<file path="src/rtl/serial_adder_if.sv">
// Operand/result bundle for serial_adder; master drives the request, slave returns the result.
// Carries the ovf result bit only when SERIAL_ADDER_OVF_EN is defined.
interface serial_adder_if #(
  parameter int WIDTH = 8
);
  logic             start;
  logic [WIDTH-1:0] a;
  logic [WIDTH-1:0] b;
  logic             cin;
  logic             sub;
  logic             busy;
  logic             done;
  logic [WIDTH-1:0] sum;
  logic             cout;
`ifdef SERIAL_ADDER_OVF_EN
  logic             ovf;

  modport master (output start, a, b, cin, sub, input busy, done, sum, cout, ovf);
  modport slave  (input start, a, b, cin, sub, output busy, done, sum, cout, ovf);
`else
  modport master (output start, a, b, cin, sub, input busy, done, sum, cout);
  modport slave  (input start, a, b, cin, sub, output busy, done, sum, cout);
`endif
endinterface

</file>
<file path="src/rtl/serial_adder.sv">
// Multi-cycle add/sub, BITS_PER_CYCLE bits per clock LSB first; SERIAL_ADDER_OVF_EN adds signed ovf.
// done pulses WIDTH/BITS_PER_CYCLE+1 cycles after start is accepted; start is ignored unless IDLE.
module serial_adder #(
  parameter int WIDTH          = 8,
  parameter int BITS_PER_CYCLE = 1
) (
  input  logic          clk,
  input  logic          rst,
  serial_adder_if.slave io_bus
);
  localparam int NSLICE = WIDTH / BITS_PER_CYCLE;
  localparam int CNT_W  = (NSLICE > 1) ? $clog2(NSLICE) : 1;
  localparam logic [CNT_W-1:0] LAST_CNT = CNT_W'(NSLICE - 1);

  typedef enum logic [1:0] {S_IDLE, S_RUN, S_DONE} state_t;

  state_t                r_state;
  state_t                w_state_nxt;
  logic [WIDTH-1:0]      r_opa;
  logic [WIDTH-1:0]      r_opb;
  logic [WIDTH-1:0]      r_res;
  logic [WIDTH-1:0]      r_sum;
  logic                  r_carry;
  logic                  r_cout;
  logic [CNT_W-1:0]      r_cnt;
  logic [BITS_PER_CYCLE:0] w_slice;
  logic [WIDTH-1:0]      w_res_nxt;
  logic                  w_last;
  logic                  w_busy;
  logic                  w_done;

  assign w_slice = {1'b0, r_opa[BITS_PER_CYCLE-1:0]}
                 + {1'b0, r_opb[BITS_PER_CYCLE-1:0]}
                 + {{BITS_PER_CYCLE{1'b0}}, r_carry};
  assign w_last  = (r_cnt == LAST_CNT);

  // Result fills from the MSB end so the first (LSB) slice lands at bit 0 after the last shift.
  generate
    if (WIDTH == BITS_PER_CYCLE) begin : g_single
      assign w_res_nxt = w_slice[BITS_PER_CYCLE-1:0];
    end else begin : g_multi
      assign w_res_nxt = {w_slice[BITS_PER_CYCLE-1:0], r_res[WIDTH-1:BITS_PER_CYCLE]};
    end
  endgenerate

  always_ff @(posedge clk or posedge rst) begin
    if (rst) r_state <= S_IDLE;
    else     r_state <= w_state_nxt;
  end

  always_comb begin
    w_state_nxt = r_state;
    w_busy      = 1'b0;
    w_done      = 1'b0;
    case (r_state)
      S_IDLE: if (io_bus.start) w_state_nxt = S_RUN;
      S_RUN: begin
        w_busy = 1'b1;
        if (w_last) w_state_nxt = S_DONE;
      end
      S_DONE: begin
        w_done      = 1'b1;
        w_state_nxt = S_IDLE;
      end
      default: w_state_nxt = S_IDLE;
    endcase
  end

  always_ff @(posedge clk or posedge rst) begin
    if (rst) begin
      r_opa   <= '0;
      r_opb   <= '0;
      r_res   <= '0;
      r_sum   <= '0;
      r_carry <= 1'b0;
      r_cout  <= 1'b0;
      r_cnt   <= '0;
    end else if (r_state == S_IDLE) begin
      if (io_bus.start) begin
        // Subtract as a + ~b + ~cin: invert b and fold sub into the initial carry.
        r_opa   <= io_bus.a;
        r_opb   <= io_bus.sub ? ~io_bus.b : io_bus.b;
        r_carry <= io_bus.cin ^ io_bus.sub;
        r_cnt   <= '0;
      end
    end else if (r_state == S_RUN) begin
      r_opa   <= r_opa >> BITS_PER_CYCLE;
      r_opb   <= r_opb >> BITS_PER_CYCLE;
      r_res   <= w_res_nxt;
      r_carry <= w_slice[BITS_PER_CYCLE];
      r_cnt   <= r_cnt + 1'b1;
      if (w_last) begin
        r_sum  <= w_res_nxt;
        r_cout <= w_slice[BITS_PER_CYCLE];
      end
    end
  end

`ifdef SERIAL_ADDER_OVF_EN
  logic r_ovf;
  logic w_ovf;

  // Carry into the MSB is recovered from the MSB sum bit: c_in = s ^ a ^ b.
  assign w_ovf = w_slice[BITS_PER_CYCLE] ^ w_slice[BITS_PER_CYCLE-1]
               ^ r_opa[BITS_PER_CYCLE-1] ^ r_opb[BITS_PER_CYCLE-1];

  always_ff @(posedge clk or posedge rst) begin
    if (rst)                            r_ovf <= 1'b0;
    else if (r_state == S_RUN && w_last) r_ovf <= w_ovf;
  end

  assign io_bus.ovf = r_ovf;
`endif

  assign io_bus.busy = w_busy;
  assign io_bus.done = w_done;
  assign io_bus.sum  = r_sum;
  assign io_bus.cout = r_cout;
endmodule
</file>
<file path="src/flat_wrapper.sv">
// flat-port wrapper written by rule: the top's interface ports become plain ports
module serial_adder_flat 
#(
  parameter int WIDTH          = 8,
  parameter int BITS_PER_CYCLE = 1
)
  (clk, rst, io_bus_start, io_bus_a, io_bus_b, io_bus_cin, io_bus_sub, io_bus_busy, io_bus_done, io_bus_sum, io_bus_cout);
  serial_adder_if #(.WIDTH(WIDTH)) io_bus_i ();
  input  logic clk;
  input  logic rst;
  input wire logic [$bits(io_bus_i.start)-1:0] io_bus_start;
  input wire logic [$bits(io_bus_i.a)-1:0] io_bus_a;
  input wire logic [$bits(io_bus_i.b)-1:0] io_bus_b;
  input wire logic [$bits(io_bus_i.cin)-1:0] io_bus_cin;
  input wire logic [$bits(io_bus_i.sub)-1:0] io_bus_sub;
  output wire logic [$bits(io_bus_i.busy)-1:0] io_bus_busy;
  output wire logic [$bits(io_bus_i.done)-1:0] io_bus_done;
  output wire logic [$bits(io_bus_i.sum)-1:0] io_bus_sum;
  output wire logic [$bits(io_bus_i.cout)-1:0] io_bus_cout;
  assign io_bus_i.start = io_bus_start;
  assign io_bus_i.a = io_bus_a;
  assign io_bus_i.b = io_bus_b;
  assign io_bus_i.cin = io_bus_cin;
  assign io_bus_i.sub = io_bus_sub;
  assign io_bus_busy = io_bus_i.busy;
  assign io_bus_done = io_bus_i.done;
  assign io_bus_sum = io_bus_i.sum;
  assign io_bus_cout = io_bus_i.cout;
  serial_adder #(.WIDTH(WIDTH), .BITS_PER_CYCLE(BITS_PER_CYCLE)) u_core (.clk(clk), .rst(rst), .io_bus(io_bus_i));
endmodule
</file>
<file path="config.mk">
export PLATFORM = ihp-sg13g2
export DESIGN_NAME = serial_adder_flat
export DESIGN_NICKNAME = d
export VERILOG_FILES = /design/src/rtl/serial_adder_if.sv /design/src/rtl/serial_adder.sv /design/src/flat_wrapper.sv
export SDC_FILE = /design/constraint.sdc
export NUM_CORES = 1
export LEC_CHECK = 0
export BUFFER_PORTS_ARGS = -buffer_cell sg13g2_buf_4
export CORE_MARGIN = 20
export CORE_UTILIZATION = 30
export DETAILED_ROUTE_END_ITERATION = 10
export RECOVER_POWER = 25
export SKIP_LAST_GASP = 1
export SLEW_MARGIN = 10
export SYNTH_ARGS = -nofsm -noshare
export SYNTH_HDL_FRONTEND = slang
export SYNTH_SLANG_ARGS = --single-unit
</file>
<file path="constraint.sdc">
create_clock -name clk -period 3.4 [get_ports clk]
set_clock_uncertainty 0.2 [all_clocks]
set_input_delay 0.34 -clock clk [delete_from_list [all_inputs] [get_ports clk]]
set_output_delay 0.34 -clock clk [all_outputs]
set_load 0.02 [all_outputs]
</file>
=== Word-level counts from Yosys, hierarchy flattened ===
Cells that the tools add are included.

* $add $sub $neg: 3
* Multiply operators: 0
* Divide/modulo/power cells: 0
* Magnitude comparators: 0
* Eq/ne operators: 5
* Shift-type cells: 0
* Mux-type cells: 18
* Bitwise logic cells: 3
* Reduce and logical (&&, ||, !) cells: 6

{| class="wikitable"
|+ Operators with widths
! kind !! count
|-
| $mux 8 || 7
|-
| $mux 3 || 3
|-
| $not 8->8 || 1
|-
| $reduce_and 2->1 || 3
|-
| $mux 1 || 5
|-
| $mux 2 || 2
|-
| $pmux 2 s2 || 1
|-
| $add 3x1->3 const B || 1
|-
| $eq 3x3->1 const B || 1
|-
| $reduce_and 3->1 || 1
|-
| $add 1x1->2 || 1
|-
| $add 2x1->2 || 1
|-
| $eq 2x1->1 const B || 1
|-
| $eq 2x2->1 const B || 1
|-
| $logic_not 2->1 || 1
|-
| $ne 2x1->1 const B || 1
|-
| $ne 2x2->1 const B || 1
|-
| $reduce_bool 2->1 || 1
|-
| $not 1->1 || 1
|-
| $xor 1x1->1 || 1
|}

* Flip-flop bits (word level): 39
* Bits in latches: 0
* Memory bits (writable): 0
* Bits in read-only memories: 0
* Bits of input ports: 21
* Output and inout port bits: 11
* Memories: 0

=== Depth between registers and ports, before layout ===
Gate-level depths: netlist (run 1).

* Depth in word-level cells: 4
* Mapped depth: 6
* Depth with buffers taken out: 4

=== Worst setup path after synthesis (run 1) ===
No wires, ideal clock.

* Path type: reg-to-output
* Start: register u_core.r_state[0]
* End: output io_bus_done
* Arrival: 653 ps
* Setup slack: 2207 ps
* Stages on the path, launching flop included: 4
* Buffers on the path: 2
* Cells stage by stage: dfrbpq_1 buf_1 buf_1 nor2b_1

* Word-level cells in the longest chain between the ends: 2

{| class="wikitable"
|+ RTL lines
! what !! line !! source
|-
| start: declaration || serial_adder.sv:17 || <nowiki>state_t r_state;</nowiki>
|-
| start signal: assignment || serial_adder.sv:48 || <nowiki>else r_state <= w_state_nxt;</nowiki>
|-
| $eq 2x2->1 || serial_adder.sv:55 || <nowiki>case (r_state)</nowiki>
|-
| $mux 1 || serial_adder.sv:55 ||
|-
| end: declaration || flat_wrapper.sv:17 || <nowiki>output wire logic [$bits(io_bus_i.done)-1:0] io_bus_done;</nowiki>
|}

Every way passes these cells.

=== Worst setup path after layout (run 1) ===
* Start: register u_core.r_state[1]
* End: output io_bus_busy

* Word-level cells in the longest chain between the ends: 2

{| class="wikitable"
|+ RTL lines
! what !! line !! source
|-
| $eq 2x1->1 || serial_adder.sv:55 ||
|-
| $mux 1 || serial_adder.sv:55 ||
|-
| end: declaration || flat_wrapper.sv:16 || <nowiki>output wire logic [$bits(io_bus_i.busy)-1:0] io_bus_busy;</nowiki>
|}

Every way passes these cells.

==> Flow_metrics.wiki, run 1 <==
{| class="wikitable"
! Metric !! Value
|-
| Filler Cells Inserted || 645
|-
| Antenna violations before repair || 0
|-
| Crit share post-route || a little over two fifths
|-
| Number of buffers added by the clock tree synthesis step || 9
|-
| Global-route wire length before repair || between 8000 and 9000 µm
|-
| Final weighted congestion in routability-driven placement || 0.4989
|-
| Biggest area consumer among synthesized cells || dfrbpq_1
|-
| Final count of hold timing violations || 0
|-
| Wire length after detailed routing || between 5000 and 6000 µm
|-
| CTS Buffer Depth || 2
|-
| Max-cap violations || 0
|-
| Data arrival, critical path || 0.94 ns
|-
| Synth warn || 1
|-
| Layout cell share with drive strength beyond 1 || 20.00%
|-
| Worst-path fanout max || 8
|-
| Metal3 track demand over resource || about 6.8%
|-
| Maximum number of pins on one net before global-route repair || 9
|-
| Placeable core area || 10190 µm²
|-
| Total routing usage reported by global routing || under 10%
|-
| Kind of launch point of the worst setup path || register
|-
| Final cell utilization of the core || 37.50%
|-
| HP Class || register to register
|-
| Total gr overflow || 0
|-
| Post-synth top area share || around 57%
|-
| Max VDD drop || 2.688 mV
|-
| Post-CTS setup buffer count || 0
|-
| HPWL after detailed placement || 4191 µm
|-
| Via total after detailed routing || 1291
|-
| Max-fanout violation count || 0
|-
| Critical path endpoint category || output pin
|-
| Sequential-to-total area share from yosys stat || 57.50%
|-
| Reg2Reg Launch Point || u_core.r_state[1]
|-
| IO Port Bufs || 31
|-
| Post-CTS sizing || 0
|-
| Standard-cell row count || 26
|-
| Cells taking the most area after synthesis || dfrbpq_1 (57%), mux2_1 (10%), a22oi_1 (10%)
|-
| Hold path start || u_core.r_opb[7]
|-
| Area of the multi-input gates || 1208 µm²
|-
| Number of ports placed on the die boundary || 32
|-
| Most utilized layer in the global route result || Metal2
|-
| Nets@finish || 226
|-
| Number of register bits inferred by synthesis || 38
|-
| Worst-Skew Late Latency || 0.23 ns
|-
| Relative slew slack || 90.24%
|-
| TAP cells || 0
|-
| DRC viols || 0
|-
| Count of pins over their slew limit || 0
|-
| Synth Instances || 156
|-
| Number of antenna diodes || 0
|-
| Min Tclk post-route || roughly 1.5 ns
|-
| Per-instance average area after synthesis || 20.76 µm²
|-
| Clock root buffer || buf_4
|-
| H-tree lvl count || 3
|-
| Most used flip-flop cell after synthesis || dfrbpq_1
|-
| Slew of the pin with the lowest slew margin || ~0.24 ns
|-
| Initial standard-cell utilization of the core || 31.78%
|-
| Storage element area || around 1900 µm²
|-
| Synth cell count leaders || dfrbpq_1 (38), a22oi_1 (30), o21ai_1 (24)
|-
| Highest achievable clock rate || between 600 and 700 MHz
|-
| Width of the die || about 140 µm
|-
| Reg clk slew, reported paths || around 0.04 ns
|-
| Result of the run || finished clean
|-
| # clock sinks || 38
|-
| Unrepaired setup endpoints after global routing || false
|-
| Area growth from synthesis to layout || 17.98%
|-
| Final setup fails || 0
|-
| Post-DRT Antenna Nets || 0
|-
| Post-detailed-route via-to-cell ratio || ~6.3
|-
| First-pass DRT Iterations || 4
|-
| GR Metal2 Demand/Resource || under 10%
|-
| Setup Crit Path Kind || register to output pin
|-
| Static Leakage || ~420 nW
|-
| Routed wirelength normalized by instance count || 27.19 µm
|-
| Synth unique cells || 26
|-
| Number of global-route vias before repair || 1410
|-
| Timing startpoint of the critical path || u_core.r_state[1]
|-
| Die area || 20710 µm²
|-
| CTS tree || done
|-
| Required time of the critical path || roughly 2.9 ns
|-
| Most frequent cell after synthesis || dfrbpq_1
|-
| Power density over the cells || roughly 410 nW/µm²
|-
| Die outline height || 143.9 µm
|-
| Initial DRC Count || 43
|-
| Setup TNS || 0 ns
|-
| Syn Std Cell Area || 3239 µm²
|-
| Number of hold-repair buffers added at the cts stage || 0
|-
| Global routing usage on Metal4 || 0%
|-
| Synth Net Count || 177
|}
## metrics by stage
stage          cell area (µm²)  setup WS, ns  power, mW  cells  hold WS, ns
2_1_floorplan             3239         1.991      1.234    156      0.07394
3_3_place_gp              3692         1.880      1.360    194      0.08772
3_5_place_dp              3692         1.827      1.372    194      0.09761
4_1_cts                   3834         1.918      1.568    205       0.1039
5_1_grt                   3821         1.811      1.633    205       0.1171
6_report                  3821         1.922      1.553    205       0.1072
## layer usage
layer   part of all wire [%]  up-vias  wire length (µm)
Metal1                     -      706                 -
Metal2                    52      573              2872
Metal3                    48       12              2655
Metal4                  0.79        0                44
Metal5                     0        -                 0
## path summary, 6_finish.rpt
kind / endpoint / slack (ns) / cells after the start
worst max-delay path: io_bus_busy / 1.92 / 3
worst min-delay path: u_core.r_opb[7] / 0.11 / 2
max in group asynchronous: u_core.r_opa[7] / 1.94 / 5
worst min register to register: u_core.r_opb[7] / 0.11 / 2
min in group asynchronous: u_core.io_bus.sum[3] / 0.40 / 2
worst max register to register: u_core.io_bus.sum[2] / 1.99 / 4
## area by class of cell
cell class                      instances  share of cell area [%]
Sequential cell                        38                   48.72
Multi-Input combinational cell        102                   31.62
Timing Repair Buffer                   49                   15.19
Clock buffer                            9                   3.419
Inverter                                5                  0.7597
Clock inverter                          2                  0.2849
## worst max-delay path: stages, from the launching register on
cell	delay (ns)
dfrbpq_1	0.24
nand2b_1	0.18
inv_2	0.15
buf_4	0.14
## layout by cell type, fill, tap and decap left out
| cell type | n |
|---|---|
| nor2b_2 | 1 |
| a21o_1 | 1 |
| o21ai_1 | 24 |
| a22oi_1 | 30 |
| dlygate4sd2_1 | 1 |
| nand3b_1 | 1 |
| nand2_1 | 3 |
| nand3_1 | 1 |
| inv_2 | 1 |
| xnor2_1 | 3 |
| nor3_1 | 3 |
| dfrbpq_1 | 38 |
| buf_4 | 39 |
| mux2_1 | 18 |
| nor2b_1 | 1 |
| nor2_1 | 3 |
| nand2b_1 | 2 |
| buf_1 | 18 |
| a21oi_1 | 1 |
| inv_1 | 6 |
| xor2_1 | 8 |
| or4_1 | 1 |
| or2_1 | 1 |
## flip-flops by register name (all words and copies together), names as in the netlist
| register | count |
|---|---|
| u_core.r_opa | 8 |
| u_core.r_state | 2 |
| u_core.r_res | 7 |
| u_core.r_cnt | 3 |
| u_core.r_opb | 8 |
| u_core.r_carry | 1 |
| u_core.io_bus.sum | 8 |
| u_core.io_bus.cout | 1 |
## report_power, final
group          internal [mW]  switching (mW)
logic                  0.216           0.187
registers              0.862          0.0912
clock network         0.0985          0.0972
total                   1.18           0.376
## cell families (layout without fill, tap and decap cells)
group	after synthesis	after routing	share of synthesized area (%)
and+or+nand+nor	17	17	5.212
muxes	18	18	10.09
AOI/OAI and AO/OA	56	56	17.45
buffers and inverters	16	65	4.820
DFF	38	38	57.50
xor gates and xnor gates	11	11	4.932
No activity file was read; power rests on OpenSTA's default activity.
==> run 2, diff against run 1 <==
--- a/config.mk
+++ b/config.mk
@@ -5,6 +5,7 @@
 export SDC_FILE = /design/constraint.sdc
 export NUM_CORES = 1
 export LEC_CHECK = 0
+export ABC_AREA = 1
 export BUFFER_PORTS_ARGS = -buffer_cell sg13g2_buf_4
 export CORE_MARGIN = 20
 export CORE_UTILIZATION = 30
==> constraint.sdc (replaced) <==
create_clock -name clk -period 1.5 [get_ports clk]
set_clock_uncertainty 0.2 [all_clocks]
set_input_delay 0.15 -clock clk [delete_from_list [all_inputs] [get_ports clk]]
set_output_delay 0.15 -clock clk [all_outputs]
set_load 0.02 [all_outputs]
==> run 2 against run 1 <==
  * Critical path depth is 2 higher
  * Utilization is 2.8 points higher
  * Combinational power grew to 2.8 times the previous value
  * Sequential power is 130% higher
  * Die area is 0.77% higher
==> Flow_metrics.wiki, run 2 <==
{| class="wikitable"
! Metric !! Value
|-
| Commonest non-fill, non-tap cell in the layout || o21ai_1
|-
| Final WS setup || 0.2918 ns (-1.630 ns)
|-
| Longest individual stage delay on the worst path || 0.26 ns (+0.02 ns)
|-
| Synth Net Count || 213 (+20%)
|-
| Global-route wire length before repair || 9108 µm (+2.7%)
|-
| HP Class || input port to register
|-
| Count of pins over their slew limit || 0 (unchanged)
|-
| HPWL after detailed placement || 4235 µm (+1.0%)
|-
| Most prevalent standard cell on the critical path || nand2_2
|-
| Worst-Skew Late Latency || 0.23 ns (about the same)
|-
| Standard-cell row count || 26 (unchanged)
|-
| Result of the run || finished clean
|-
| Max-fanout violation count || 0 (unchanged)
|-
| Max VDD drop || 4.835 mV (+80%)
|-
| Synth unique cells || 20 (-23%)
|-
| CTS Buffer Depth || 2 (unchanged)
|-
| Synth Instances || 192 (+23%)
|-
| Power density over the cells || 921.9 nW/µm² (+130%)
|-
| Nets@finish || 280 (+24%)
|-
| Critical path endpoint category || register
|-
| # clock sinks || 38 (unchanged)
|-
| Via total after detailed routing || 1384 (+7.2%)
|-
| Worst hold slack across all endpoints || 0.01756 ns (-0.08959 ns)
|-
| Most used flip-flop cell after synthesis || dfrbpq_1
|-
| First-pass DRT Iterations || 4 (unchanged)
|-
| Die outline height || 144.5 µm (+0.39%)
|-
| Width of the die || 144.5 µm (+0.39%)
|-
| Total gr overflow || 0 (unchanged)
|-
| Static Leakage || 404.2 nW (-3.1%)
|-
| Syn Std Cell Area || 3273 µm² (+1.1%)
|-
| Number of ports placed on the die boundary || 32 (unchanged)
|-
| Post-detailed-route via-to-cell ratio || 5.344 (-15%)
|-
| Post-DRT Antenna Nets || 0 (unchanged)
|-
| Highest achievable clock rate || 827.7 MHz
|-
| Routed wirelength normalized by instance count || 21.25 µm (-22%)
|-
| Setup Crit Path Kind || register to register
|-
| Initial DRC Count || 86 (+100%)
|-
| CP max-delay cell || dfrbpq_1
|-
| Leading cell types in the layout, fill and taps excluded || o21ai_1 (45), buf_4 (39), dfrbpq_1 (38)
|-
| Max-cap violations || 0 (unchanged)
|-
| IO Port Bufs || 31 (unchanged)
|-
| Filler Cells Inserted || 655 (+1.6%)
|-
| H-tree lvl count || 3 (unchanged)
|-
| CTS tree || done
|-
| Worst-path fanout max || 8 (unchanged)
|-
| Timing startpoint of the critical path || u_core.r_state[0]
|-
| Die area || 20870 µm² (+0.77%)
|-
| Synth warn || 1 (unchanged)
|-
| Slew of the pin with the lowest slew margin || 0.2121 ns (-0.03261 ns)
|-
| Layout cell share with drive strength beyond 1 || 23.55% (+3.6 points)
|-
| TAP cells || 0 (unchanged)
|-
| DRC viols || 0 (unchanged)
|-
| Reg clk slew, reported paths || 0.04 ns (about the same)
|-
| Min Tclk post-route || ~1.2 ns
|-
| Number of global-route vias before repair || 1485 (+5.3%)
|-
| Data arrival, critical path || 1.10 ns (+0.16 ns)
|-
| Post-synth top area share || 56.87% (-0.63 points)
|-
| Maximum number of pins on one net before global-route repair || 9 (unchanged)
|-
| Final count of hold timing violations || 0 (unchanged)
|-
| Relative slew slack || 91.54% (+1.3 points)
|-
| Setup TNS || 0 ns (unchanged)
|-
| Biggest area consumer among synthesized cells || dfrbpq_1
|-
| Placement Setup Slack || 0.2824 ns (-1.545 ns)
|-
| Placeable core area || 10240 µm² (+0.46%)
|-
| Area growth from synthesis to layout || 26.05%
|-
| Per-instance average area after synthesis || 17.05 µm² (-18%)
|-
| Worst setup slack for register-to-register paths || 0.29 ns (-1.70 ns)
|-
| Crit share post-route || 80.55%
|-
| Most frequent cell after synthesis || o21ai_1
|-
| Worst path buffer plus inverter count || 2 (unchanged)
|-
| Antenna violations before repair || 0 (unchanged)
|-
| Hold path start || io_bus_sub
|-
| Reg2Reg Launch Point || u_core.r_state[0]
|-
| Initial standard-cell utilization of the core || 31.97% (+0.19 points)
|-
| Synth cell count leaders || o21ai_1 (45), dfrbpq_1 (38), nand2_1 (33)
|-
| Unrepaired setup endpoints after global routing || false
|-
| Final weighted congestion in routability-driven placement || 0.4978 (-0.22%)
|-
| Total routing usage reported by global routing || 3.922% (-0.017 points)
|-
| Final setup fails || 0 (unchanged)
|-
| Crit-path leading delay family || simple AND/OR/NAND/NOR gates
|-
| Clock root buffer || buf_4
|-
| Sequential-to-total area share from yosys stat || 56.87% (-0.63 points)
|-
| Wire length after detailed routing || 5505 µm (-1.2%)
|-
| Number of buffers added by the clock tree synthesis step || 9 (unchanged)
|-
| Post-CTS setup buffer count || 0 (unchanged)
|-
| Number of antenna diodes || 0 (unchanged)
|-
| Critical path cell sequence || nand2_2 -> inv_4 -> nand2_2 -> buf_1 -> o21ai_1
|-
| Required time of the critical path || 1.39 ns (-1.47 ns)
|-
| Number of register bits inferred by synthesis || 38 (unchanged)
|-
| Cells taking the most area after synthesis || dfrbpq_1 (57%), o21ai_1 (12%), nand2_1 (7.3%)
|-
| Kind of launch point of the worst setup path || register
|}
## run 2: cell count changes in the layout (fill, tap and decap cells not counted), sizes merged, moves of 2 or more
cell,delta
nand2,+32
a22oi,-30
buf,-2
mux2,-18
nand2b,-2
nor3,-2
nor2,+20
o21ai,+21
inv,+15
a21oi,+8
dlygate4sd3,+16
## run 2: metal layers
metal | routed length, µm | up-vias | share of wire [%] | track usage (%)
Metal3 | 2581 | 10 | 47 | 6.587
Metal1 | - | 778 | - | -
Metal5 | 0 | - | 0 | 0
Metal2 | 2879 | 596 | 52 | 9.426
Metal4 | 44 | 0 | 0.80 | 0
## run 2: report_power, final
part           internal, mW  switching (mW)
sequential             2.04           0.173
clock                 0.224           0.227
combinational         0.495           0.648
## run 2: cell families after synthesis
kind of cell	after synthesis	synth area share [%]
AO/OA/AOI/OAI	54	15.13
buffers and inverters	27	7.594
AND/OR/NAND/NOR	62	15.52
XOR/XNOR	11	4.878
flip-flops	38	56.87
## run 2: worst paths after layout
path | cells after the start | to
worst max-delay path | 5 | u_core.io_bus.sum[1]
max in group asynchronous | 3 | u_core.io_bus.sum[7]
worst min register to register | 2 | u_core.r_cnt[2]
worst min-delay path | 4 | u_core.r_opb[1]
min in group asynchronous | 2 | u_core.r_res[1]
worst max register to register | 5 | u_core.io_bus.sum[1]
## run 2: cell type report
class                           instances  area (µm²)  area share [%]
Inverter                               20       132.5           3.210
Clock inverter                          2       10.89          0.2639
Clock buffer                            9       130.6           3.166
Timing Repair Buffer                   63       827.4           20.05
Sequential cell                        38        1862           45.12
Multi-Input combinational cell        127        1163           28.19
## run 2: what timing repair did
item / in CTS / in global routing
hold endpoints to repair: 16 / 0
hold buffers: 16 / 0
gates resized for setup: 0 / 0
## run 2: per-stage QoR
| step | utilization (%) | area (µm²) | std cells | power (mW) |
|---|---|---|---|---|
| floorplan | - | 3273 | 192 | 3.032 |
| global placement | 36.37 | 3723 | 232 | 3.336 |
| detailed placement | 36.37 | 3723 | 232 | 3.367 |
| CTS | 40.30 | 4126 | 259 | 3.851 |
| global route | 40.30 | 4126 | 259 | 4.053 |
| finish | 40.30 | 4126 | 259 | 3.804 |
## run 2: worst min-delay path, stage by stage
cell and delay, ns:
buf_4 0.07, xor2_1 0.08, nor2_2 0.05, o21ai_1 0.06
==> run 3, diff against run 2 <==
==> constraint.sdc (replaced) <==
create_clock -name clk -period 1.25 [get_ports clk]
set_clock_uncertainty 0.2 [all_clocks]
set_input_delay 0.125 -clock clk [delete_from_list [all_inputs] [get_ports clk]]
set_output_delay 0.125 -clock clk [all_outputs]
set_load 0.02 [all_outputs]
==> run 3 against run 2 <==
  * Hold slack got worse by 0.0092 ns
  * Clock-buffer cell count is the same
  * Power increased by 20%
  * Via count rose by 0.43%
  * Final area up 0.97%
  * Sequential power rose by 20%
  * Register-to-register slack got worse by 0.20 ns
  * Maximum frequency rose by 4.5%
  * Routed wire length down 0.62%
  * Combinational power is 22% higher
  * Sequential cell count unchanged
  * Cell count rose by 1.2%
  * Critical path type unchanged
==> Flow_metrics.wiki, run 3 (synthesis gave the netlist of run 2 again) <==
{| class="wikitable"
! Metric !! Value
|-
| Kind of launch point of the worst setup path || register
|-
| H-tree lvl count || 3 (unchanged)
|-
| Max VDD drop || 10.29 mV (+110%)
|-
| Leading cell types in the layout, fill and taps excluded || o21ai_1 (45), buf_4 (39), dfrbpq_1 (38)
|-
| Post-CTS setup buffer count || 0 (unchanged)
|-
| Maximum number of pins on one net before global-route repair || 9 (unchanged)
|-
| Area after DPL || 3767 µm² (+1.2%)
|-
| Destination of the worst hold path || u_core.r_state[0]
|-
| CTS tree || done
|-
| Static Leakage || 398.8 nW (-1.3%)
|-
| Sw Pwr || 1.253 mW (+19%)
|-
| Total gr overflow || 0 (unchanged)
|-
| Capture instance of the worst register-to-register path || u_core.r_carry
|-
| Reg2Reg Launch Point || u_core.r_state[0]
|-
| Proportion of power drawn by the clock network || 11.6% (-0.3 points)
|-
| Setup TNS || 0 ns (unchanged)
|-
| Number of buffers added by the clock tree synthesis step || 9 (unchanged)
|-
| Final WS setup || 0.09360 ns (-0.1982 ns)
|-
| Result of the run || finished clean
|-
| Required time of the critical path || 1.16 ns (-0.23 ns)
|-
| Number of cells traversed by the worst hold path || 5 (+1)
|-
| Metal3 track demand over resource || 6.455% (-0.13 points)
|-
| # clock sinks || 38 (unchanged)
|-
| Initial standard-cell utilization of the core || 31.97% (unchanged)
|-
| Slew of the pin with the lowest slew margin || 0.2308 ns (+0.01877 ns)
|-
| Final non-filler cell area || 4166 µm² (+0.97%)
|-
| Number of ports placed on the die boundary || 32 (unchanged)
|-
| Global routing usage on Metal4 || 0% (unchanged)
|-
| Placeable core area || 10240 µm² (unchanged)
|-
| Area of the multi-input gates || 1163 µm² (unchanged)
|-
| Number of global-route vias before repair || 1558 (+4.9%)
|-
| Count of pins over their slew limit || 0 (unchanged)
|-
| Sequential group share of total power || 57.9% (-0.2 points)
|-
| Filler Cells Inserted || 672 (+2.6%)
|-
| CTS Buffer Depth || 2 (unchanged)
|-
| Relative slew slack || 90.79% (-0.75 points)
|-
| Initial DRC Count || 40 (-53%)
|-
| Standard-cell row count || 26 (unchanged)
|-
| Die area || 20870 µm² (unchanged)
|-
| Power density over the cells || 1099 nW/µm² (+19%)
|-
| Critical path endpoint category || register
|-
| HP Class || input port to register
|-
| Combinational fraction of design power || 30.5% (+0.5 points)
|-
| Routed wirelength normalized by instance count || 20.88 µm (-1.8%)
|-
| Global-route wire length before repair || 8956 µm (-1.7%)
|-
| Hold path start || io_bus_start
|-
| Layout cell share with drive strength beyond 1 || 25.19% (+1.6 points)
|-
| Via total after detailed routing || 1390 (+0.43%)
|-
| Critical path cell sequence || inv_4 -> a21oi_2 -> buf_2 -> nor2b_1 -> a21oi_1
|-
| Highest achievable clock rate || 864.8 MHz (+4.5%)
|-
| Width of the die || 144.5 µm (unchanged)
|-
| Clock root buffer || buf_4
|-
| Total routing usage reported by global routing || 3.856% (-0.066 points)
|-
| GR Metal2 Demand/Resource || 9.294% (-0.13 points)
|-
| Storage element area || 1862 µm² (unchanged)
|-
| Worst Reg2Reg Path Length in Cells || 5 (unchanged)
|-
| IO Port Bufs || 31 (unchanged)
|-
| Placement Setup Slack || 0.1044 ns (-0.1780 ns)
|-
| Total power draw || 4.580 mW (+20%)
|-
| CP max-delay cell || dfrbpq_1
|-
| DRC viols || 0 (unchanged)
|-
| Post-detailed-route via-to-cell ratio || 5.305 (-0.72%)
|-
| Die outline height || 144.5 µm (unchanged)
|-
| Most utilized layer in the global route result || Metal2
|-
| Data arrival, critical path || 1.06 ns (-0.04 ns)
|-
| Reg clk slew, reported paths || 0.04 ns (about the same)
|-
| First-pass DRT Iterations || 4 (unchanged)
|-
| Min Tclk post-route || 1.156 ns (-0.05180 ns)
|-
| Internal Dissipation || 3.326 mW (+21%)
|-
| Final weighted congestion in routability-driven placement || 0.4982 (about the same)
|-
| Worst setup slack for register-to-register paths || 0.09 ns (-0.20 ns)
|-
| Crit share post-route || 92.51% (+12 points)
|-
| Post-DRT Antenna Nets || 0 (unchanged)
|-
| Number of antenna diodes || 0 (unchanged)
|-
| Final setup fails || 0 (unchanged)
|-
| Switching Fraction || 27.36% (-0.21 points)
|-
| Unrepaired setup endpoints after global routing || false
|-
| Antenna violations before repair || 0 (unchanged)
|-
| Wire length after detailed routing || 5471 µm (-0.62%)
|-
| Final count of hold timing violations || 0 (unchanged)
|-
| Area growth from synthesis to layout || 27.27%
|-
| Worst-path fanout max || 8 (unchanged)
|-
| Worst-Skew Late Latency || 0.23 ns (about the same)
|-
| Max-cap violations || 0 (unchanged)
|-
| Longest individual stage delay on the worst path || 0.27 ns (about the same)
|-
| Nets@finish || 283 (+1.1%)
|-
| Setup Crit Path Kind || register to register
|-
| HPWL after detailed placement || 4193 µm (-0.99%)
|-
| Max-fanout violation count || 0 (unchanged)
|-
| Commonest non-fill, non-tap cell in the layout || o21ai_1
|-
| TAP cells || 0 (unchanged)
|}
run 3: cell count changes in the layout (fill, tap and decap cells not counted), sizes merged:
| cell | delta |
|---|---|
| dlygate4sd3 | +1 |
| buf | +2 |
run 3: power groups by stage:
stage,sequential [mW],combinational (mW),clock [mW]
6_report,2.65,1.39,0.533
5_1_grt,2.69,1.60,0.604
4_1_cts,2.66,1.43,0.557
3_5_place_dp,2.67,1.39,0
3_3_place_gp,2.67,1.36,0
2_1_floorplan,2.69,0.950,0
run 3: worst max-delay path by stage:
stage | start | to | slack, ns | cells after the start
3_3_place_gp | u_core.r_state[0] | u_core.r_opb[0] | 0.15 | 5
3_5_place_dp | u_core.r_state[0] | u_core.r_carry | 0.10 | 5
4_1_cts | u_core.r_state[0] | u_core.r_opb[1] | 0.09 | 5
5_1_grt | u_core.r_state[0] | u_core.r_carry | 0.005 | 5
6_report | u_core.r_state[0] | u_core.r_carry | 0.09 | 5
2_1_floorplan | rst | u_core.io_bus.cout | 0.06 | 1
run 3: routing by layer:
layer	up-vias	wire, µm
Metal2	601	2867
Metal1	785	-
Metal4	0	18
Metal3	4	2586
Metal5	-	0
run 3: final cells by class:
| cell class | count | area share, % |
|---|---|---|
| inverters | 20 | 3.179 |
| clock buffers | 9 | 3.136 |
| repair buffers | 66 | 20.82 |
| clock inverters | 2 | 0.2613 |
| flip-flops and latches | 38 | 44.69 |
| multi-input cells | 127 | 27.92 |
run 3: metrics by stage:
stage / hold slack [ns] / std cells / util, %
2_1_floorplan: 0.02434 / 192 / -
3_3_place_gp: 0.07878 / 234 / 36.80
3_5_place_dp: 0.08180 / 234 / 36.80
4_1_cts: 0.005955 / 262 / 40.89
5_1_grt: 0.01966 / 262 / 40.69
6_report: 0.008376 / 262 / 40.69
run 3: worst max-delay path, delay by kind of cell (launching register included):
kind	cells	cell delay (ns)
and+or+nand+nor	1	0.12
DFF	1	0.27
AOI/OAI and AO/OA	2	0.22
buffers and inverters	2	0.24
run 3: timing repair:
item                       4_1_cts  5_1_grt
hold endpoints to repair        16        0
setup endpoints to repair        0        1
hold buffers                    17        0
resized for setup                0        1
